### src/rtl/bcd_display_mux.sv
// Two-digit, time-multiplexed seven-segment driver for a packed BCD count.
// The display alternates between the units and tens digits every REFRESH_DIV
// cycles. The count is sampled once per frame, on entry to the units slot, so
// both digits of a frame always come from the same value. A rising edge on TC
// lights the shared decimal point for BLINK_SLOTS digit slots.
//
// Ports:
//   clk      - system clock, rising edge
//   resetn   - asynchronous active-low reset
//   count    - packed BCD value, [7:4] tens, [3:0] units
//   TC       - terminal-count level from the counter
//   blank_lz - blank the tens digit when it is zero
//   seg      - segments {a,b,c,d,e,f,g}, active-low
//   an       - digit enables, [0] units, [1] tens, active-low
//   dp       - decimal point, active-low
//   err      - snapshot holds a non-BCD nibble
module bcd_display_mux #(
  parameter int unsigned REFRESH_DIV = 1000,
  parameter int unsigned BLINK_SLOTS = 8
) (
  input  logic       clk,
  input  logic       resetn,
  input  logic [7:0] count,
  input  logic       TC,
  input  logic       blank_lz,
  output logic [6:0] seg,
  output logic [1:0] an,
  output logic       dp,
  output logic       err
);

  localparam int unsigned PreW = (REFRESH_DIV > 2) ? $clog2(REFRESH_DIV) : 1;
  localparam logic [PreW-1:0] PreMax = PreW'(REFRESH_DIV - 1);
  localparam logic [7:0] BlinkLoad = 8'(BLINK_SLOTS);

  logic [PreW-1:0] pre_q, pre_d;
  logic            sel_q, sel_d;  // 1 = tens slot
  logic [7:0]      snap_q, snap_d;
  logic            tc_q;
  logic [7:0]      bc_q, bc_d;
  logic [6:0]      seg_q, seg_d;
  logic [1:0]      an_q, an_d;
  logic            dp_q, dp_d;
  logic            err_q, err_d;

  logic       strobe;
  logic       tc_rise;
  logic       blank;
  logic [3:0] digit;
  logic [6:0] glyph;  // active-high {a..g}

  always_comb begin
    strobe  = (pre_q == PreMax);
    pre_d   = strobe ? '0 : pre_q + 1'b1;
    sel_d   = strobe ? ~sel_q : sel_q;
    // Sample only when leaving the tens slot, i.e. at the start of a frame.
    snap_d  = (strobe && sel_q) ? count : snap_q;

    tc_rise = TC & ~tc_q;
    bc_d    = bc_q;
    if (tc_rise) begin
      bc_d = BlinkLoad;
    end else if (strobe && (bc_q != 8'd0)) begin
      bc_d = bc_q - 8'd1;
    end
  end

  always_comb begin
    digit = sel_q ? snap_q[7:4] : snap_q[3:0];
    case (digit)
      4'd0:    glyph = 7'b1111110;
      4'd1:    glyph = 7'b0110000;
      4'd2:    glyph = 7'b1101101;
      4'd3:    glyph = 7'b1111001;
      4'd4:    glyph = 7'b0110011;
      4'd5:    glyph = 7'b1011011;
      4'd6:    glyph = 7'b1011111;
      4'd7:    glyph = 7'b1110000;
      4'd8:    glyph = 7'b1111111;
      4'd9:    glyph = 7'b1111011;
      default: glyph = 7'b0000001;  // dash for non-BCD nibbles
    endcase

    blank = sel_q & blank_lz & (snap_q[7:4] == 4'd0);
    seg_d = blank ? 7'h7F : ~glyph;
    an_d  = blank ? 2'b11 : (sel_q ? 2'b01 : 2'b10);
    dp_d  = (bc_q == 8'd0);
    err_d = (snap_q[7:4] > 4'd9) | (snap_q[3:0] > 4'd9);
  end

  always_ff @(posedge clk or negedge resetn) begin
    if (!resetn) begin
      pre_q  <= '0;
      sel_q  <= 1'b1;
      snap_q <= 8'h00;
      tc_q   <= 1'b0;
      bc_q   <= 8'd0;
      seg_q  <= 7'h7F;
      an_q   <= 2'b11;
      dp_q   <= 1'b1;
      err_q  <= 1'b0;
    end else begin
      pre_q  <= pre_d;
      sel_q  <= sel_d;
      snap_q <= snap_d;
      tc_q   <= TC;
      bc_q   <= bc_d;
      seg_q  <= seg_d;
      an_q   <= an_d;
      dp_q   <= dp_d;
      err_q  <= err_d;
    end
  end

  assign seg = seg_q;
  assign an  = an_q;
  assign dp  = dp_q;
  assign err = err_q;

endmodule

### config.mk
export PLATFORM = ihp-sg13g2
export DESIGN_NAME = bcd_display_mux
export DESIGN_NICKNAME = d
export VERILOG_FILES = /design/src/rtl/bcd_display_mux.sv
export SDC_FILE = /design/constraint.sdc
export NUM_CORES = 1
export LEC_CHECK = 0
export ABC_AREA = 1
export BUFFER_PORTS_ARGS = -buffer_cell sg13g2_buf_2
export CELL_PAD_IN_SITES_DETAIL_PLACEMENT = 1
export CELL_PAD_IN_SITES_GLOBAL_PLACEMENT = 2
export CORE_MARGIN = 22
export CORE_UTILIZATION = 41
export DETAILED_ROUTE_END_ITERATION = 16
export MAX_ROUTING_LAYER = Metal4
export PLACE_DENSITY_LB_ADDON = 0.1
export SYNTH_ARGS = -nofsm -noshare
export SYNTH_HDL_FRONTEND = slang
export SYNTH_SLANG_ARGS = --single-unit
### constraint.sdc
create_clock -name clk -period 3 [get_ports clk]
set_input_delay 0.15 -clock clk [delete_from_list [all_inputs] [get_ports clk]]
set_output_delay 0.15 -clock clk [all_outputs]
set_load 0.02 [all_outputs]
==> impl_metrics.json, run 1 <==
{
  "status": "complete, no violations",
  "grt_max_degree": 9,
  "finalClockSkew_ns": 0.00818,
  "p_sw_share_pct": 16.3,
  "placementRows": 23,
  "p_int_mw": 0.852,
  "grt_pass1_wl_um": 8900,
  "synth-seq-cells": 39,
  "setup_viol": 0,
  "worst_slew_pin_slew_ns": 0.296,
  "hold_class": "primary input to flip-flop",
  "port_buffers": 22,
  "path_class": "flip-flop to flip-flop",
  "startpoint_type": "flip-flop",
  "via_per_inst": 5.93,
  "cp.required_ns": 3.10,
  "maxSlewViolCount": 0,
  "place_area_mm2": 0.00347,
  "synth_area_mm2": 0.00326,
  "switchingPower_mw": 0.165,
  "cpMostUsedCell": "nand3_1",
  "die_x_um": 133,
  "peakVddDrop_mv": 1.93,
  "drt_pre_antenna_iters": 4,
  "taps": 0,
  "ctsHoldBuffers": 0,
  "endpoint_kind": "flip-flop",
  "drv_cap": 0,
  "crit_family": "simple AND/OR/NAND/NOR gates",
  "fillers": 522,
  "drc": 0,
  "clock_sinks": 39,
  "syn_area_per_cell_um2": 17.2,
  "drive_above_1_share_pct": 17.3,
  "ctsHtreeMaxLevel": 3,
  "relSlewSlack_pct": 88.2,
  "antenna_found_initial": 0,
  "drt-initial-drc-count": 35,
  "dp_hpwl_um": 4130,
  "routed_wirelength_um": 5310,
  "dieArea_mm2": 0.0177,
  "insertion_delay_ns": 0.22,
  "postCtsSetupBuffers": 0,
  "rsz0062_at_grt": "false",
  "ys_seq_area_share_pct": 58.7,
  "vias": 1335,
  "syn_inst": 189,
  "antennaDiodeCount": 0,
  "yosysUniqueCellTypes": 22,
  "hold_violations": 0,
  "cts_tree": "built",
  "cp_max_fo": 8,
  "synth_nets": 201,
  "min_period_over_period_pct": 47.4,
  "p_comb_share_pct": 7.1,
  "clkPwrFrac_pct": 22.1,
  "clkSlewWorstSetupHoldPaths_ns": 0.05,
  "cp_cell_sequence": "nor2_2, nand3_1, nor3_2, nand3_1, nand2_2, nand3_1, nand2_1",
  "cp.arrival_ns": 1.52,
  "die_h_um": 133,
  "sequentialPowerShare_pct": 70.9,
  "clockBufferDepth": 2,
  "utilization_pct": 46.7,
  "synth_warnings": 1,
  "cp_slowest_cell": "nand3_1",
  "cpPeakStageDelay_ns": 0.29,
  "cts_buffers": 9,
  "fin_area_mm2": 0.00361,
  "area_delta_synth_final_pct": 10.9,
  "design.portCount": 23,
  "grt-ovfl-total": 0,
  "ant_nets": 0,
  "avgRoutedWirePerCell_um": 23.6,
  "leakage_nw": 254,
  "period_minus_slack_ns": 1.42,
  "grt_pass1_vias": 1482,
  "gp_congestion": 0.613,
  "crit_buf_inv": 0,
  "cts_resized": 0,
  "nNetsFinal": 238,
  "drv_fanout": 0,
  "finalSetupTns_ns": 0,
  "fmax_mhz": 703,
  "grt_use_total_pct": 6.22,
  "core_area_mm2": 0.00772,
  "cts-root-buf": "buf_4",
  "start_util_pct": 42.2,
  "power_density_mw_per_mm2": 282
}
==> worst reg2reg max path: stages (launching register included) <==
cell and delay, ns:
dfrbpq_1 0.21, nor2_2 0.10, nand3_1 0.20, nor3_2 0.14, nand3_1 0.29, nand2_2 0.18
nand3_1 0.12, nand2_1 0.06
==> stage by stage <==
stage                     total power [mW]  setup WS, ns  instances  hold WS, ns
after floorplan                      0.772          1.96        189        0.182
after CTS                             1.03          1.55        225       0.0141
final                                 1.02          1.58        225       0.0249
after detailed placement             0.801          1.56        215        0.249
after global placement               0.798          1.64        215        0.248
after global routing                  1.06          1.38        225      0.00387
==> kinds of logic after synthesis <==
kind of cell / count (synthesis) / synth area share [%]
compound gates: 20 / 5.57
xor+xnor: 7 / 3.12
buf+inv: 39 / 7.02
flops: 39 / 58.7
mux: 8 / 4.46
simple gates: 76 / 21.1
==> area by class of cell <==
| cell class | count | area, um^2 | share of cell area [%] |
|---|---|---|---|
| repair buffers | 29 | 250 | 6.94 |
| flip-flops and latches | 39 | 1910 | 52.9 |
| multi-input cells | 111 | 1120 | 30.9 |
| clock inverters | 1 | 5.44 | 0.151 |
| clock buffers | 9 | 131 | 3.62 |
| inverters | 36 | 196 | 5.43 |
==> routing by layer <==
layer / up-vias / track usage, % / routed length, um
Metal3: 15 / 7.34 / 2570
Metal1: 706 / - / -
Metal4: 0 / 0 / 52
Metal2: 614 / 11.0 / 2690
Metal5: - / - / 0
==> placed cells by master (no fill, tap or decap), types with 3 or more instances in the layout <==
master and n:
buf_1 7, mux2_1 8, buf_2 22, dfrbpq_1 39, a21oi_1 12, o21ai_1 8
buf_4 9, nand3_1 11, inv_1 37, nor2b_1 5, nand2_2 3, nor2_1 12
xnor2_1 6, nor3_1 5, nor3_2 3, nand4_1 8, nand2b_1 3, nand2_1 22
==> synth_stat cells <==
| cell | n | share of area, % |
|---|---|---|
| a21oi_1 | 12 | 3.3 |
| and2_1 | 1 | 0.28 |
| buf_2 | 2 | 0.56 |
| buf_4 | 1 | 0.45 |
| dfrbpq_1 | 39 | 59 |
| inv_1 | 36 | 6.0 |
| mux2_1 | 8 | 4.5 |
| nand2_1 | 22 | 4.9 |
| nand2_2 | 3 | 1.0 |
| nand2b_1 | 3 | 0.84 |
| nand3_1 | 11 | 3.1 |
| nand3b_1 | 1 | 0.39 |
| nand4_1 | 8 | 2.7 |
| nor2_1 | 12 | 2.7 |
| nor2_2 | 1 | 0.33 |
| nor2b_1 | 5 | 1.4 |
| nor3_1 | 5 | 1.4 |
| nor3_2 | 3 | 1.5 |
| nor4_2 | 1 | 0.67 |
| o21ai_1 | 8 | 2.2 |
| xnor2_1 | 6 | 2.7 |
| xor2_1 | 1 | 0.45 |
==> sequential cells by signal, indices dropped and copies added (netlist names) <==
name	cells
snap_q	8
an	2
tc_q	1
dp	1
seg	7
pre_q	10
bc_q	8
sel_q	1
err	1
==> power groups by stage <==
stage / Combinational [mW] / Sequential (mW) / Clock [mW]
6_report: 0.0719 / 0.721 / 0.224
5_1_grt: 0.0819 / 0.722 / 0.253
4_1_cts: 0.0732 / 0.721 / 0.233
3_5_place_dp: 0.0725 / 0.729 / 0
3_3_place_gp: 0.0704 / 0.728 / 0
2_1_floorplan: 0.0444 / 0.728 / 0
==> worst paths after layout <==
check | from | endpoint | slack [ns] | cells past startpoint
max | bc_q[0]$_DFFE_PN0P_ | bc_q[5]$_DFFE_PN0P_ | 1.58 | 7
min | TC | tc_q$_DFF_PN0_ | 0.02 | 1
max reg2reg | bc_q[0]$_DFFE_PN0P_ | bc_q[5]$_DFFE_PN0P_ | 1.58 | 7
min reg2reg | sel_q$_DFFE_PN1P_ | an[0]$_DFF_PN1_ | 0.28 | 0
max in group asynchronous | resetn | seg[1]$_DFF_PN1_ | 2.34 | 3
min in group asynchronous | resetn | pre_q[7]$_DFF_PN0_ | 0.13 | 1
Note: power is estimated with default switching activity, not from simulation.
==> run 2, diff against run 1 <==
- CORE_UTILIZATION: 41 -> 35
- clock period: 3 -> 1.3 ns (I/O delays scaled with it)
==> impl_metrics.json, run 2 (synthesized netlist as in run 1, its figures left out) <==
{
  "fin_area_mm2": 0.00365,
  "drv_fanout": 0,
  "design.portCount": 23,
  "relSlewSlack_pct": 90.8,
  "min_period_over_period_pct": 88.4,
  "setup_viol": 0,
  "gp_congestion": 0.590,
  "cts_buffers": 9,
  "grt_pass1_wl_um": 9050,
  "clockBufferDepth": 2,
  "startpoint_type": "flip-flop",
  "clock_sinks": 39,
  "final.setup.worst_slack_ns": 0.150,
  "endpoint_kind": "flip-flop",
  "placed_cells": 218,
  "dieArea_mm2": 0.0197,
  "status": "complete, no violations",
  "crit_buf_inv": 2,
  "stdcell_count": 229,
  "grt-ovfl-total": 0,
  "cp.required_ns": 1.39,
  "p_comb_share_pct": 7.3,
  "power_density_mw_per_mm2": 645,
  "drv_cap": 0,
  "cp.arrival_ns": 1.24,
  "crit_family": "compound AO/OA/AOI/OAI gates",
  "fmax_mhz": 870,
  "p_int_mw": 1.97,
  "maxSlewViolCount": 0,
  "ant_nets": 0,
  "taps": 0,
  "antennaDiodeCount": 0,
  "worst_slew_pin_slew_ns": 0.231,
  "largest_reg_flops": 10,
  "ctsHtreeMaxLevel": 3,
  "start_util_pct": 35.9,
  "postCtsSetupBuffers": 0,
  "core_area_mm2": 0.00907,
  "placementRows": 25,
  "grt_pass1_vias": 1509,
  "holdWs_ns": 0.0290,
  "dp_hpwl_um": 4240,
  "via_per_inst": 5.83,
  "rsz0062_at_grt": "false",
  "finalClockSkew_ns": 0.00243,
  "cts_tree": "built",
  "layout_common_cells": "dfrbpq_1, inv_1, buf_2",
  "hold_violations": 0,
  "leakage_nw": 333,
  "cts-root-buf": "buf_4",
  "period_minus_slack_ns": 1.15,
  "place_area_mm2": 0.00350,
  "drt_pre_antenna_iters": 4,
  "grt_use_total_pct": 5.80,
  "clkPwrFrac_pct": 22.1,
  "cpPeakStageDelay_ns": 0.26,
  "path_class": "flip-flop to flip-flop",
  "clkSlewWorstSetupHoldPaths_ns": 0.04,
  "routed_wirelength_um": 5470,
  "cp_cell_sequence": "inv_2, o21ai_1, inv_1, nor2_1, o21ai_1, nor3_1",
  "drc": 0,
  "drt-initial-drc-count": 38,
  "switchingPower_mw": 0.383,
  "grt_max_degree": 9,
  "drive_above_1_share_pct": 18.3,
  "cpMostUsedCell": "o21ai_1",
  "peakVddDrop_mv": 12.3,
  "antenna_found_initial": 0,
  "cp_max_fo": 7,
  "insertion_delay_ns": 0.23,
  "cp_slowest_cell": "dfrbpq_1",
  "final_common_cell": "dfrbpq_1",
  "place_ws_ns": 0.0847,
  "nNetsFinal": 242,
  "p_sw_share_pct": 16.2,
  "sequentialPowerShare_pct": 70.7,
  "reg_top3": "pre_q: 10 flops, bc_q: 8 flops, snap_q: 8 flops",
  "hold_class": "primary input to flip-flop",
  "die_x_um": 140,
  "finalSetupTns_ns": 0,
  "regMostFlops": "pre_q",
  "vias": 1335,
  "avgRoutedWirePerCell_um": 23.9,
  "area_delta_synth_final_pct": 12.2,
  "die_h_um": 140,
  "port_buffers": 22
}
## run 2: path summary, 6_finish.rpt
path / start / end / slack [ns] / cells after the start
worst min-delay path: count[1] / snap_q[1]$_DFFE_PN0P_ / 0.03 / 2
max in group asynchronous: resetn / snap_q[0]$_DFFE_PN0P_ / 0.78 / 3
worst max-delay path: sel_q$_DFFE_PN1P_ / seg[2]$_DFF_PN1_ / 0.15 / 6
min in group asynchronous: resetn / pre_q[7]$_DFF_PN0_ / 0.09 / 1
worst min register to register: bc_q[7]$_DFFE_PN0P_ / bc_q[7]$_DFFE_PN0P_ / 0.28 / 2
worst max register to register: sel_q$_DFFE_PN1P_ / seg[2]$_DFF_PN1_ / 0.15 / 6
## run 2: power by group through the flow
stage	clock network (mW)	logic [mW]	registers (mW)
floorplan	0	0.103	1.68
global placement	0	0.169	1.68
detailed placement	0	0.173	1.68
CTS	0.536	0.176	1.66
global route	0.580	0.194	1.67
finish	0.520	0.171	1.66
## run 2: what timing repair did
| item | 4_1_cts | 5_1_grt |
|---|---|---|
| hold buffers | 1 | 0 |
| hold endpoints to repair | 1 | 0 |
| gates resized for setup | 0 | 1 |
| endpoints found under the setup margin | 0 | 2 |
## run 2: final cells by class
type                            count  area (um^2)
Clock buffer                        9          131
Clock inverter                      1         5.44
Inverter                           36          198
Fill cell                         650         5420
Sequential cell                    39         1910
Timing Repair Buffer               33          292
Multi-Input combinational cell    111         1120
## run 2: through the flow
step | utilization (%) | total power [mW]
6_report | 40.3 | 2.35
5_1_grt | 40.3 | 2.44
4_1_cts | 40.2 | 2.38
3_5_place_dp | 38.6 | 1.86
3_3_place_gp | 38.6 | 1.85
2_1_floorplan | - | 1.78
## run 2: layer usage
metal,up-vias,global-route usage [%],wire length [um]
Metal1,718,-,-
Metal2,615,10.5,2920
Metal3,2,6.66,2550
Metal4,0,0,6
Metal5,-,-,0
==> run 3, diff against run 2 <==
- CORE_MARGIN: 22 -> unset
- SKIP_LAST_GASP: unset -> 1
==> impl_metrics.json, run 3 (synthesized netlist as in run 1, its figures left out) <==
{
  "core_area_mm2": 0.00907,
  "gp_congestion": 0.586,
  "min_period_over_period_pct": 86.7,
  "power_density_mw_per_mm2": 641,
  "avgRoutedWirePerCell_um": 23.1,
  "setup.worst_path.start": "pre_q[3]$_DFF_PN0_",
  "antennaDiodeCount": 0,
  "startpoint_type": "flip-flop",
  "grt-ovfl-total": 0,
  "r2r_cells": 7,
  "drt-initial-drc-count": 48,
  "finalClockSkew_ns": 0.00521,
  "holdWs_ns": 0.0313,
  "final.setup.worst_slack_ns": 0.173,
  "regMostFlops": "pre_q",
  "cts-root-buf": "buf_4",
  "dp_hpwl_um": 4200,
  "drc": 0,
  "drive_above_1_share_pct": 18.2,
  "finalSetupTns_ns": 0,
  "leakage_nw": 333,
  "start_util_pct": 35.9,
  "reg_top3": "pre_q: 10 flops, bc_q: 8 flops, snap_q: 8 flops",
  "die_h_um": 131,
  "endpoint_kind": "flip-flop",
  "clock_sinks": 39,
  "cp_max_fo": 8,
  "period_minus_slack_ns": 1.13,
  "insertion_delay_ns": 0.23,
  "cp.arrival_ns": 1.24,
  "reg2reg_from": "pre_q[3]$_DFF_PN0_",
  "drv_fanout": 0,
  "die_x_um": 131,
  "design.portCount": 23,
  "port_buffers": 22,
  "drv_cap": 0,
  "rsz0062_at_grt": "false",
  "path_class": "flip-flop to flip-flop",
  "layout_common_cells": "dfrbpq_1, inv_1, buf_2",
  "clockBufferDepth": 2,
  "place_ws_ns": 0.117,
  "worst_slew_pin_slew_ns": 0.234,
  "via_per_inst": 5.64,
  "routed_wirelength_um": 5330,
  "taps": 0,
  "grt_max_degree": 9,
  "antenna_found_initial": 0,
  "final_common_cell": "dfrbpq_1",
  "grt_pass1_vias": 1538,
  "largest_reg_flops": 10,
  "grt_pass1_wl_um": 8990,
  "grt_use_total_pct": 6.48,
  "min_path_cells": 2,
  "fillers": 639,
  "cts_tree": "built",
  "relSlewSlack_pct": 90.7,
  "wl_metal2_um": 2880,
  "drt_pre_antenna_iters": 4,
  "power_mw": 2.36,
  "clkSlewWorstSetupHoldPaths_ns": 0.04,
  "hold_class": "primary input to flip-flop",
  "area_delta_synth_final_pct": 12.8,
  "setup_viol": 0,
  "route.metal4.wl_um": 0,
  "status": "complete, no violations",
  "dieArea_mm2": 0.0173,
  "ctsHtreeMaxLevel": 3,
  "fmax_mhz": 888,
  "reg2reg_slack_ns": 0.17,
  "r2r_end": "bc_q[4]$_DFFE_PN0P_",
  "utilization_pct": 40.5,
  "maxSlewViolCount": 0,
  "vias": 1302,
  "crit_path_end": "bc_q[4]$_DFFE_PN0P_",
  "nNetsFinal": 244,
  "peakVddDrop_mv": 4.82,
  "metal3WireLength_um": 2460,
  "cts_buffers": 9,
  "placementRows": 25,
  "hold_violations": 0,
  "ant_nets": 0,
  "cp.required_ns": 1.41
}
[run 3: per-layer routing]
metal	GRT usage, %	share of wire [%]	vias up
Metal1	-	-	722
Metal3	7.55	46	0
Metal2	11.5	54	580
Metal4	0	0	0
Metal5	-	0	-
[run 3: cell type report]
| class | instances | area (um^2) | share of cell area [%] |
|---|---|---|---|
| repair buffers | 35 | 312 | 8.50 |
| flip-flops and latches | 39 | 1910 | 52.0 |
| inverters | 36 | 198 | 5.39 |
| multi-input cells | 111 | 1120 | 30.4 |
| clock inverters | 1 | 5.44 | 0.148 |
| clock buffers | 9 | 131 | 3.56 |
[run 3: worst min path at each step]
stage                   from                     to  slack (ns)
detailed placement        TC         tc_q$_DFF_PN0_        0.18
global placement          TC         tc_q$_DFF_PN0_        0.18
global route        count[1]  snap_q[1]$_DFFE_PN0P_        0.01
finish              count[1]  snap_q[1]$_DFFE_PN0P_        0.03
CTS                 count[7]  snap_q[7]$_DFFE_PN0P_        0.02
floorplan                 TC         tc_q$_DFF_PN0_         0.1
[run 3: critical path: stages, from the launching register on]
cell and delay (ns):
dfrbpq_1 0.19, inv_1 0.07, nand4_1 0.12, buf_4 0.12
nor3_2 0.11, buf_1 0.20, nand4_1 0.15, nand2_1 0.06
[run 3: through the flow]
step,cells,area (um^2)
2_1_floorplan,189,3260
5_1_grt,231,3670
3_5_place_dp,219,3500
3_3_place_gp,219,3500
6_report,231,3670
4_1_cts,230,3660
[run 3: what timing repair did]
item / in CTS / in global routing
setup buffers: 0 / 1
hold buffers: 1 / 0
setup endpoints to repair: 0 / 5
resized for setup: 0 / 1
hold endpoints to repair: 1 / 0
[run 3: report_power, final]
| group | switching, mW | total, mW | internal (mW) |
|---|---|---|---|
| Clock | 0.266 | 0.522 | 0.256 |
| Sequential | 0.0145 | 1.66 | 1.65 |
| Combinational | 0.103 | 0.170 | 0.0673 |
